===== config.mk =====
export PLATFORM = asap7
export DESIGN_NAME = alu_wb_buffer
export DESIGN_NICKNAME = d
export VERILOG_FILES = /design/src/rtl/ariane_pkg.sv /design/src/rtl/alu_wb_fifo.sv /design/src/rtl/alu_wb_buffer.sv
export SDC_FILE = /design/constraint.sdc
export NUM_CORES = 1
export LEC_CHECK = 0
export BUFFER_PORTS_ARGS = -buffer_cell BUFx2_ASAP7_75t_R
export CELL_PAD_IN_SITES_DETAIL_PLACEMENT = 1
export CELL_PAD_IN_SITES_GLOBAL_PLACEMENT = 1
export CORE_MARGIN = 1
export CORE_UTILIZATION = 45
export CORNER = BC
export DETAILED_ROUTE_END_ITERATION = 8
export GPL_TIMING_DRIVEN = 0
export PLACE_DENSITY = 0.86
export SLEW_MARGIN = 20
export SYNTH_ARGS = -nofsm -noshare
export SYNTH_HDL_FRONTEND = slang
export SYNTH_SLANG_ARGS = --single-unit
export TNS_END_PERCENT = 10

===== constraint.sdc =====
# times in ps, capacitances in fF
create_clock -name clk_i -period 400 [get_ports clk_i]
set_input_delay 40 -clock clk_i [delete_from_list [all_inputs] [get_ports clk_i]]
set_output_delay 40 -clock clk_i [all_outputs]
set_load 3 [all_outputs]

===== src/rtl/ariane_pkg.sv =====
// Shared core definitions used by the ALU writeback buffer.
package ariane_pkg;

    // The scoreboard holds 16 entries, so a transaction ID is 4 bits wide.
    localparam int unsigned NR_SB_ENTRIES = 16;
    localparam int unsigned TRANS_ID_BITS = $clog2(NR_SB_ENTRIES);

    // One buffered ALU result waiting for a writeback slot.
    typedef struct packed {
        logic [TRANS_ID_BITS-1:0] trans_id;
        logic [63:0]              result;
        logic                     branch_res;
        logic                     is_branch;
    } alu_wb_entry_t;

endpackage


===== src/rtl/alu_wb_fifo.sv =====
// Generic circular FIFO with read/write pointers and an occupancy counter.
// Clear drops all entries without touching storage; reset also zeroes storage.
module alu_wb_fifo #(
    parameter int unsigned DEPTH   = 4,
    parameter type         entry_t = logic
) (
    input  logic                     clk_i,
    input  logic                     rst_i,
    input  logic                     clr_i,
    input  logic                     push_i,
    input  entry_t                   data_i,
    input  logic                     pop_i,
    output entry_t                   data_o,
    output logic [$clog2(DEPTH):0]   usage_o
);

    localparam int unsigned PTR_W = $clog2(DEPTH);
    localparam int unsigned CNT_W = PTR_W + 1;

    logic [PTR_W-1:0] r_rd_ptr;
    logic [PTR_W-1:0] r_wr_ptr;
    logic [CNT_W-1:0] r_count;
    entry_t           r_mem [DEPTH];

    logic w_full;
    logic w_empty;
    logic w_push;
    logic w_pop;

    // Qualify requests: a full FIFO refuses pushes, an empty one refuses pops, clear blocks both.
    always_comb begin
        w_full  = (r_count == CNT_W'(DEPTH));
        w_empty = (r_count == CNT_W'(0));
        w_push  = push_i && !w_full  && !clr_i;
        w_pop   = pop_i  && !w_empty && !clr_i;
    end

    // Pointer and occupancy bookkeeping; pointers wrap naturally since DEPTH is a power of two.
    always_ff @(posedge clk_i) begin
        if (rst_i || clr_i) begin
            r_rd_ptr <= PTR_W'(0);
            r_wr_ptr <= PTR_W'(0);
            r_count  <= CNT_W'(0);
        end else begin
            if (w_push) begin
                r_wr_ptr <= r_wr_ptr + PTR_W'(1);
            end
            if (w_pop) begin
                r_rd_ptr <= r_rd_ptr + PTR_W'(1);
            end
            case ({w_push, w_pop})
                2'b10:   r_count <= r_count + CNT_W'(1);
                2'b01:   r_count <= r_count - CNT_W'(1);
                default: r_count <= r_count;
            endcase
        end
    end

    // Entry storage: zeroed on reset, written at the write pointer on an accepted push.
    always_ff @(posedge clk_i) begin
        if (rst_i) begin
            for (int i = 0; i < DEPTH; i++) begin
                r_mem[i] <= '0;
            end
        end else if (w_push) begin
            r_mem[r_wr_ptr] <= data_i;
        end
    end

    assign data_o  = r_mem[r_rd_ptr];
    assign usage_o = r_count;

endmodule


===== src/rtl/alu_wb_buffer.sv =====
// Writeback buffer behind the ALU: queues results in order and offers them
// to the scoreboard on a valid/ready port. Flush discards everything held.
module alu_wb_buffer
    import ariane_pkg::*;
#(
    parameter int unsigned DEPTH         = 4,
    parameter int unsigned TRANS_ID_BITS = ariane_pkg::TRANS_ID_BITS
) (
    input  logic                     clk_i,
    input  logic                     rst_i,
    input  logic                     flush_i,
    input  logic                     alu_valid_i,
    output logic                     alu_ready_o,
    input  logic [TRANS_ID_BITS-1:0] alu_trans_id_i,
    input  logic [63:0]              alu_result_i,
    input  logic                     alu_branch_res_i,
    input  logic                     alu_is_branch_i,
    output logic                     wb_valid_o,
    input  logic                     wb_ready_i,
    output logic [TRANS_ID_BITS-1:0] wb_trans_id_o,
    output logic [63:0]              wb_result_o,
    output logic                     wb_branch_res_o,
    output logic                     wb_is_branch_o,
    output logic [$clog2(DEPTH):0]   usage_o
);

    localparam int unsigned CNT_W = $clog2(DEPTH) + 1;

    alu_wb_entry_t    w_in_entry;
    alu_wb_entry_t    w_head;
    logic [CNT_W-1:0] w_usage;

    // Pack the incoming ALU result into a buffer entry.
    always_comb begin
        w_in_entry            = '0;
        w_in_entry.trans_id   = alu_trans_id_i;
        w_in_entry.result     = alu_result_i;
        w_in_entry.branch_res = alu_branch_res_i;
        w_in_entry.is_branch  = alu_is_branch_i;
    end

    // The FIFO gates push on full and pop on empty; flush acts as its clear.
    alu_wb_fifo #(
        .DEPTH   (DEPTH),
        .entry_t (alu_wb_entry_t)
    ) u_fifo (
        .clk_i   (clk_i),
        .rst_i   (rst_i),
        .clr_i   (flush_i),
        .push_i  (alu_valid_i),
        .data_i  (w_in_entry),
        .pop_i   (wb_ready_i),
        .data_o  (w_head),
        .usage_o (w_usage)
    );

    // Handshake flags depend only on the registered count, so ready never sees wb_ready_i.
    always_comb begin
        alu_ready_o = (w_usage != CNT_W'(DEPTH));
        wb_valid_o  = (w_usage != CNT_W'(0));
        usage_o     = w_usage;
    end

    // Present the head entry, or all zeros when nothing is held.
    always_comb begin
        if (wb_valid_o) begin
            wb_trans_id_o   = w_head.trans_id;
            wb_result_o     = w_head.result;
            wb_branch_res_o = w_head.branch_res;
            wb_is_branch_o  = w_head.is_branch;
        end else begin
            wb_trans_id_o   = '0;
            wb_result_o     = 64'd0;
            wb_branch_res_o = 1'b0;
            wb_is_branch_o  = 1'b0;
        end
    end

endmodule

==> results.cfg, run 1 <==
[routing]
first_pass_iters = 4
final_antenna_net_count = 0
drt_iter0_drc = 479
wl_per_cell_um = 2.97
wl_mm = 6.16
drc_errors = 0
dr_total_vias = 17900
avgViaCountPerCell = 8.61

[grt]
top_usage_layer = M2
grt_max_degree = 25
gr-usage-m2_pct = 28.7
grtUsagem4_pct = 2.14
grt_use_m3_pct = 26.5
grt_pass1_wl_mm = 9.21
grt_pass1_vias = 16700
overflow = 0
grt_usage_pct = 12.3

[clock_tree]
cts_tree = done
cts_max_path_buffers = 3
cts-root-buf = BUFx8
cts.sinks = 289
htreeDepth = 1
clk_latency_ps = 66
cts_resized = 0
path_clk_slew_ps = 14
cts-buffers-inserted = 17

[timing]
finalSetupViolCount = 0
hold_viol = 0
rsz0062_at_grt = no
tightest_slew_ps = 77.6
timing.final.crit_period_ps = 319
drv_slew = 0
slew_headroom_pct = 75.7
fin_skew_ps = 6.31
finalSetupTns_ps = 0
layout_setup_ws_ps = 81.4
fin_crit_sh_pct = 79.6
fmax_mhz = 3140

[logic_synthesis]
synth_most_common_cell = OA211x2
synth.cell_area_um2 = 219
synth_top_area_cell = DFFHQNx1
yosys-top-cells-count = 353 x OA211x2, 290 x INVx1, 289 x DFFHQNx1, 210 x OR4x1, 166 x BUFx2
synth_warnings = 1
syn_nets = 1812
ys_types = 25
yosysSeqAreaShare_pct = 38.4
syn_area_per_cell_um2 = 0.126
async_flop_share_pct = 0
synth_top_area_share_pct = 38.4
synthFlopType = DFFHQNx1
syn_inst = 1737
yosys-top-cells-area = DFFHQNx1 38%, OA211x2 19%, OR4x1 9.8%
synth_seq_cells = 289

[floorplan]
fp-row-count = 81
dieArea_um2 = 580
dieHeight_um = 24.1
die_w_um = 24.1
initial_core_util_pct = 45.5
ios = 150
core_area_um2 = 482

[run_status]
outcome = complete, no violations

[worst_setup_path]
cp.required_ps = 360
end_kind = output port
worstSetupPathType = flip-flop to output port
arrival_ps = 279
cp_max_fo = 10
critical_path.startpoint_type = flip-flop
reg2reg_depth = 6
worstReg2RegEnd = u_fifo.r_mem[2][57]$_SDFFCE_PN0P_
rrSetupSlack_ps = 166
worstReg2RegStart = u_fifo.usage_o[1]$_SDFFE_PP0P_

[finish]
final_cell_count_no_fill = 2076
syn2layout_area_growth_pct = 10.4
finalInstanceArea_um2 = 242
num_antenna_cells = 0
final_layout_size_suffix_gt1_share_pct = 42.9
finalNetCount = 1979

[min_path]
hold_depth = 3
holdCritStartpoint = wb_ready_i
hold_end = u_fifo.usage_o[0]$_SDFFE_PP0P_
min_path_type = primary input to flip-flop

[placement]
post-place-ws_ps = 153
dp_hpwl_mm = 4.43
placed_cell_area_um2 = 235
dp.cells = 2046
numPortBuffers = 147
routabilityCongestion = 0.600

[power_and_ir_drop]
p_leak_nw = 162
ir_drop_uv = 5580
power.density_nw_per_um2 = 9450

[run]
cap_violations = 0
## state kept, by name, indices dropped and copies added (netlist names), named ones only
signal	cells
u_fifo.r_mem	280
u_fifo.r_wr_ptr	2
u_fifo.r_rd_ptr	2
u_fifo.usage_o	3
## cells by family (layout without fill, tap and decap cells)
kind of cell	after synthesis	count (layout)	synth area share, %
buffers and inverters	499	676	13.5
xor gates and xnor gates	2	2	0.146
DFF	289	289	38.4
and+or+nand+nor	440	440	19.5
AOI/OAI and AO/OA	507	507	28.4
## routing by layer
layer  routed length [um]  vias to the layer above
M6                      5                        0
M2                   2260                     9933
M4                    611                      145
M5                    170                        2
M3                   3110                     1242
M7                      0                        -
M1                      -                     6559
## per-stage QoR
stage / total power (W) / hold slack (ps) / utilization (%)
6_report: 0.00229 / 8.99 / 50.3
5_1_grt: 0.00232 / 7.39 / 50.3
4_1_cts: 0.00229 / 6.19 / 50.3
3_5_place_dp: 0.00141 / 41.5 / 48.7
3_3_place_gp: 0.00141 / 41.6 / 48.7
2_1_floorplan: 0.00134 / 40.6 / -
## worst max-delay path, cell delays in order (launching register included)
cell and delay, ps:
DFFHQNx1 36, BUFx2 29, BUFx2 35, BUFx2 37
NAND2x1 10, OA211x2 28, OA21x2 18, BUFx2 17
## worst max path at each step
stage                       to       from  depth (start not counted)
2_1_floorplan  wb_result_o[10]  flip-flop                          6
3_3_place_gp   wb_result_o[37]  flip-flop                          5
3_5_place_dp    wb_result_o[9]  flip-flop                          7
4_1_cts         wb_result_o[9]  flip-flop                          7
5_1_grt         wb_result_o[9]  flip-flop                          7
6_report       wb_result_o[24]  flip-flop                          7
## area by class of cell
cell class | instances | area, um2
Buffer | 208 | 16.9
Clock inverter | 2 | 0.219
Inverter | 291 | 12.7
Multi-Input combinational cell | 949 | 105
Timing Repair Buffer | 148 | 10.8
Clock buffer | 27 | 7.13
Tap cell | 162 | 4.72
Sequential cell | 289 | 84.3
Fill cell | 3246 | 240
## layout by cell type, fill, tap and decap left out, drive strengths merged
cell type  count
NOR2           1
NAND2        143
DFFHQN       289
AND2           4
OR3            4
OAI22          1
OAI21          2
INV          293
OR2            1
BUF          383
XNOR2          2
AOI21          2
OA211        353
AND4          71
NAND3          1
AO21           2
AND3           5
AOI211        71
OA21          75
OR4          210
AO211          1
## power breakdown
| part | switching [W] | internal, W |
|---|---|---|
| Clock | 0.000409 | 0.000502 |
| Sequential | 0.0000200 | 0.00112 |
| Combinational | 0.000135 | 0.000101 |
| Total | 0.000564 | 0.00172 |
## timing repair
item | in CTS | in global routing
setup endpoints to repair | 0 | 0
setup buffers | 0 | 0
hold buffers | 1 | 0
hold endpoints to repair | 1 | 0
Power figures use the tool's default switching activity.
==> run 2, diff against run 1 <==
--- a/config.mk
+++ b/config.mk
@@ -9,7 +9,7 @@
 export CELL_PAD_IN_SITES_DETAIL_PLACEMENT = 1
 export CELL_PAD_IN_SITES_GLOBAL_PLACEMENT = 1
 export CORE_MARGIN = 1
-export CORE_UTILIZATION = 45
+export CORE_UTILIZATION = 43
 export CORNER = BC
 export DETAILED_ROUTE_END_ITERATION = 8
 export GPL_TIMING_DRIVEN = 0
==> constraint.sdc (replaced) <==
# times in ps, capacitances in fF
create_clock -name clk_i -period 260 [get_ports clk_i]
set_input_delay 26 -clock clk_i [delete_from_list [all_inputs] [get_ports clk_i]]
set_output_delay 26 -clock clk_i [all_outputs]
set_load 3 [all_outputs]
==> run 2 against run 1 <==
Against the previous run:
- global-route usage is 0.13 points lower
- the flow now finishes with violations (negative setup slack)
- sequential power is 54% higher
- first-iteration DRC count is 10% lower
- largest power group unchanged
- utilization is 0.19 points lower
- via count is 2.4% higher
==> results.cfg, run 2 (synthesized netlist as in run 1, its figures left out) <==
[timing]
drv_slew = 0
finalSetupTns_ps = -120
timing.final.crit_period_ps = 265
fin_crit_sh_pct = 102
slew_headroom_pct = 74.3
fmax_mhz = 3780
layout_setup_ws_ps = -4.73
rsz0062_at_grt = yes
finalSetupViolCount = 56
tightest_slew_ps = 82.2
hold_viol = 0
fin_skew_ps = 8.45

[min_path]
min_path_type = primary input to flip-flop

[worst_setup_path]
cp_max_fo = 6
end_kind = output port
worstSetupPathType = flip-flop to output port
critical_path.startpoint_type = flip-flop
cp.required_ps = 234
arrival_ps = 239

[grt]
gr-usage-m2_pct = 28.4
grt_pass1_vias = 16900
grt_use_m3_pct = 25.9
top_usage_layer = M2
overflow = 0
grt_pass1_wl_mm = 9.50
grt_max_degree = 25
grtUsagem4_pct = 2.44
grt_usage_pct = 12.2

[floorplan]
dieArea_um2 = 604
dieHeight_um = 24.6
initial_core_util_pct = 43.5
core_area_um2 = 505
ios = 150
fp-row-count = 83
die_w_um = 24.6

[finish]
multi_input_area_um2 = 105
finalNetCount = 2060
largest-register = u_fifo.r_mem
largest_register_ff_count = 280
final_cell_mix = 353 x OA211x2, 328 x BUFx2, 289 x INVx1
final_layout_size_suffix_gt1_share_pct = 45.5
nFillCells = 3341
regArea_um2 = 84.3
syn2layout_area_growth_pct = 15.2
layout_commonest_cell = OA211x2
num_antenna_cells = 0

[routing]
routed-wl-m4_um = 670
wl_m2_mm = 2.34
wl_mm = 6.41
final_antenna_net_count = 0
dr_total_vias = 18300
wl_per_cell_um = 2.97
drt_iter0_drc = 430
drc_errors = 0
dr_wl_m3_mm = 3.24
first_pass_iters = 4
avgViaCountPerCell = 8.47

[clock_tree]
cts-buffers-inserted = 17
path_clk_slew_ps = 17
htreeDepth = 1
clk_latency_ps = 69
cts.sinks = 289
cts_max_path_buffers = 3
cts-root-buf = BUFx8
cts_tree = done

[placement]
dp_hpwl_mm = 4.51
numPortBuffers = 147
routabilityCongestion = 0.594

[power_and_ir_drop]
ir_drop_uv = 6800
total_power_w = 0.00346
p_leak_nw = 178
power.density_nw_per_um2 = 13700

[run_status]
violations = negative setup slack
outcome = finished, violations left

[run]
cap_violations = 0
==> run 2: changes by cell type in the layout (fill, tap and decap cells not counted), sizes merged <==
cell,before,now
INV,293,299
BUF,383,459
==> run 2: worst paths after layout <==
kind,from,to,slack (ps),depth (start not counted)
worst max-delay path,flip-flop,wb_result_o[8],-5,7
worst min-delay path,alu_result_i[53],u_fifo.r_mem[0][55]$_SDFFCE_PN0P_,2,4
worst max register to register,u_fifo.usage_o[1]$_SDFFE_PP0P_,u_fifo.r_mem[2][63]$_SDFFCE_PN0P_,21,6
worst min register to register,u_fifo.r_mem[0][50]$_SDFFCE_PN0P_,u_fifo.r_mem[0][50]$_SDFFCE_PN0P_,42,1
==> run 2: worst max-delay path: stages (launching register included) <==
cell and delay (ps):
DFFHQNx1 43, BUFx6f 19, BUFx12f 17, BUFx6f 17, NAND2x1 6, OA211x2 26
OA21x2 18, BUFx2 17
==> run 2: per-stage QoR <==
stage          instances  hold slack, ps  area [um2]  utilization [%]  setup slack (ps)
6_report            2162            1.59         253             50.1             -4.73
5_1_grt             2162           0.391         253             50.1             -10.0
4_1_cts             2155           0.247         248             49.2             -4.92
3_5_place_dp        2050            41.6         235             46.5              25.7
3_3_place_gp        2050            41.6         235             46.5              27.1
2_1_floorplan       1737            33.6         219                -              63.9
==> run 2: repair_timing <==
action / in CTS / in global routing
gates resized for setup: 46 / 103
hold endpoints to repair: 201 / 2
setup buffers: 2 / 1
hold buffers: 73 / 2
setup endpoints to repair: 71 / 70
gates cloned: 0 / 4
==> run 2: cell type report <==
class | count | area share (%)
repair buffers | 229 | 7.45
clock inverters | 8 | 0.294
well taps | 166 | 1.92
multi-input cells | 949 | 41.7
clock buffers | 22 | 2.37
inverters | 291 | 5.05
plain buffers | 208 | 7.81
flip-flops and latches | 289 | 33.4
==> run 2: layer usage <==
layer / vias to the layer above / share of wire, %
M6: 0 / 0
M5: 0 / 2.6
M2: 10200 / 36
M1: 6721 / -
M4: 152 / 10
M3: 1290 / 50
M7: - / 0
==> run 2: power breakdown <==
| group | switching [W] | leakage [nW] | total [W] | internal [W] |
|---|---|---|---|---|
| Sequential | 0.0000304 | 47.6 | 0.00175 | 0.00172 |
| Combinational | 0.000217 | 124 | 0.000395 | 0.000178 |
| Clock | 0.000644 | 6.50 | 0.00131 | 0.000667 |
| Total | 0.000891 | 178 | 0.00346 | 0.00257 |
==> run 3, diff against run 2 <==
==> constraint.sdc (replaced) <==
# times in ps, capacitances in fF
create_clock -name clk_i -period 260 [get_ports clk_i]
set_input_delay 26 -clock clk_i [delete_from_list [all_inputs] [get_ports clk_i]]
set_output_delay 26 -clock clk_i [all_outputs]
set_load 10 [all_outputs]
==> run 3 against run 2 <==
Against the previous run:
- the run still ends with negative setup slack unresolved
- first-iteration DRC count increased by 22%
- sequential power about the same
- combinational power increased by 4%
- non-clock buffer count decreased by 6
- sequential share of layout area increased by 0.25 points
- flip-flop and latch count unchanged
- power increased by 0.44%
- via count about the same
- clock skew decreased by 0.36 ps
- worst hold slack improved by 0.21 ps
- design area decreased by 0.75%
- wire length decreased by 1.7%
- critical path type unchanged
- highest routed layer unchanged
==> results.cfg, run 3 (synthesized netlist as in run 1, its figures left out) <==
[routing]
drt_iter0_drc = 523
routed-wl-m4_um = 635
dr_wl_m3_mm = 3.16
drc_errors = 0
dr_total_vias = 18300
top_layer = M5
first_pass_iters = 4
wl_per_cell_um = 2.92
avgViaCountPerCell = 8.49
final_antenna_net_count = 0
wl_m2_mm = 2.33
wl_mm = 6.30

[clock_tree]
cts-buffers-inserted = 17
cts_tree = done
path_clk_slew_ps = 17
htreeDepth = 1
cts_max_path_buffers = 3
clk_latency_ps = 69
cts-root-buf = BUFx8
cts.sinks = 289

[finish]
layout_commonest_cell = OA211x2
final_cell_mix = 353 x OA211x2, 291 x BUFx2, 289 x INVx1
syn2layout_area_growth_pct = 14.3
final_layout_size_suffix_gt1_share_pct = 45.3
largest_register_ff_count = 280
finalNetCount = 2054
final_util_pct = 49.7
largest-register = u_fifo.r_mem
final_cell_count_no_fill = 2156
num_antenna_cells = 0
finalInstanceArea_um2 = 251

[placement]
placed_cell_area_um2 = 235
dp.cells = 2050
routabilityCongestion = 0.594
post-place-ws_ps = 16.8
numPortBuffers = 147
dp_hpwl_mm = 4.51

[worst_setup_path]
worstReg2RegEnd = u_fifo.r_mem[2][63]$_SDFFCE_PN0P_
cp_max_fo = 10
end_kind = output port
arrival_ps = 245
reg2reg_depth = 6
cpPeakStageDelay_ps = 40
worstReg2RegStart = u_fifo.usage_o[1]$_SDFFE_PP0P_
crit_top_cell = BUFx6f
path_cells = BUFx6f, BUFx12f, BUFx6f, NAND2x1, OA211x2, OA21x2, BUFx4f
rrSetupSlack_ps = 26
worstSetupPathType = flip-flop to output port
crit_path_top_delay_cell = DFFHQNx1
critical_path.startpoint_type = flip-flop
cp.required_ps = 234

[run]
cap_violations = 0

[timing]
tightest_slew_ps = 81.0
finalSetupViolCount = 70
slew_headroom_pct = 74.7
rsz0062_at_grt = yes
fin_skew_ps = 8.09
timing.final.crit_period_ps = 271
drv_slew = 0
fin_crit_sh_pct = 104
fmax_mhz = 3690
layout_setup_ws_ps = -10.9
hold_viol = 0

[power_and_ir_drop]
power.density_nw_per_um2 = 13900
ir_drop_uv = 6920
p_leak_nw = 172
total_power_w = 0.00348

[min_path]
hold_depth = 3
min_path_type = primary input to flip-flop
hold_end = u_fifo.r_mem[2][53]$_SDFFCE_PN0P_
holdCritStartpoint = alu_result_i[51]

[floorplan]
die_w_um = 24.6
dieArea_um2 = 604
initial_core_util_pct = 43.5
fp-row-count = 83
core_area_um2 = 505
dieHeight_um = 24.6
ios = 150

[grt]
grt_usage_pct = 12.2
grt_pass1_wl_mm = 9.49
overflow = 0
grt_max_degree = 25
grt_pass1_vias = 16900

[run_status]
outcome = finished, violations left
violations = negative setup slack
-- run 3: per-layer routing --
| layer | GRT usage [%] | vias to the layer above |
|---|---|---|
| M6 | 0 | 0 |
| M1 | - | 6710 |
| M4 | 2.49 | 144 |
| M2 | 28.2 | 10200 |
| M3 | 25.9 | 1274 |
| M5 | 2.10 | 0 |
| M7 | 0 | - |
-- run 3: per-stage QoR --
stage	setup TNS, ps	hold slack (ps)
CTS	-353	0.247
floorplan	0	33.6
detailed placement	0	41.6
finish	-553	1.81
global placement	0	41.6
global route	-893	0.0362
-- run 3: timing repair --
action | CTS | global route
endpoints found under the setup margin | 71 | 71
hold endpoints to repair | 201 | 1
gates resized for setup | 163 | 8
hold buffers | 73 | 1
setup buffers | 2 | 0
-- run 3: layout make-up --
class / instances / area, um2
Tap cell: 166 / 4.84
Clock inverter: 8 / 0.744
Inverter: 291 / 12.8
Timing Repair Buffer: 223 / 18.6
Fill cell: 3321 / 254
Multi-Input combinational cell: 949 / 105
Sequential cell: 289 / 84.3
Clock buffer: 22 / 5.99
Buffer: 208 / 18.2
-- run 3: worst max-delay path: cells and delay by family (launching register included) --
| kind | cells | cell delay [ps] |
|---|---|---|
| and+or+nand+nor | 1 | 8 |
| DFF | 1 | 40 |
| AOI/OAI and AO/OA | 2 | 44 |
| buffers and inverters | 4 | 74 |
-- run 3: power breakdown --
part / switching (W) / leakage (nW) / internal (W) / total, W
Clock: 0.000644 / 6.50 / 0.000667 / 0.00131
Sequential: 0.0000303 / 47.6 / 0.00172 / 0.00175
Combinational: 0.000231 / 118 / 0.000179 / 0.000410
-- run 3: worst max-delay path by stage --
stage	slack, ps	endpoint
floorplan	58	u_fifo.r_mem[2][0]$_SDFFCE_PN0P_
global placement	18	wb_result_o[22]
detailed placement	17	wb_result_o[6]
CTS	-8	wb_result_o[57]
global route	-15	wb_result_o[11]
finish	-11	wb_result_o[11]
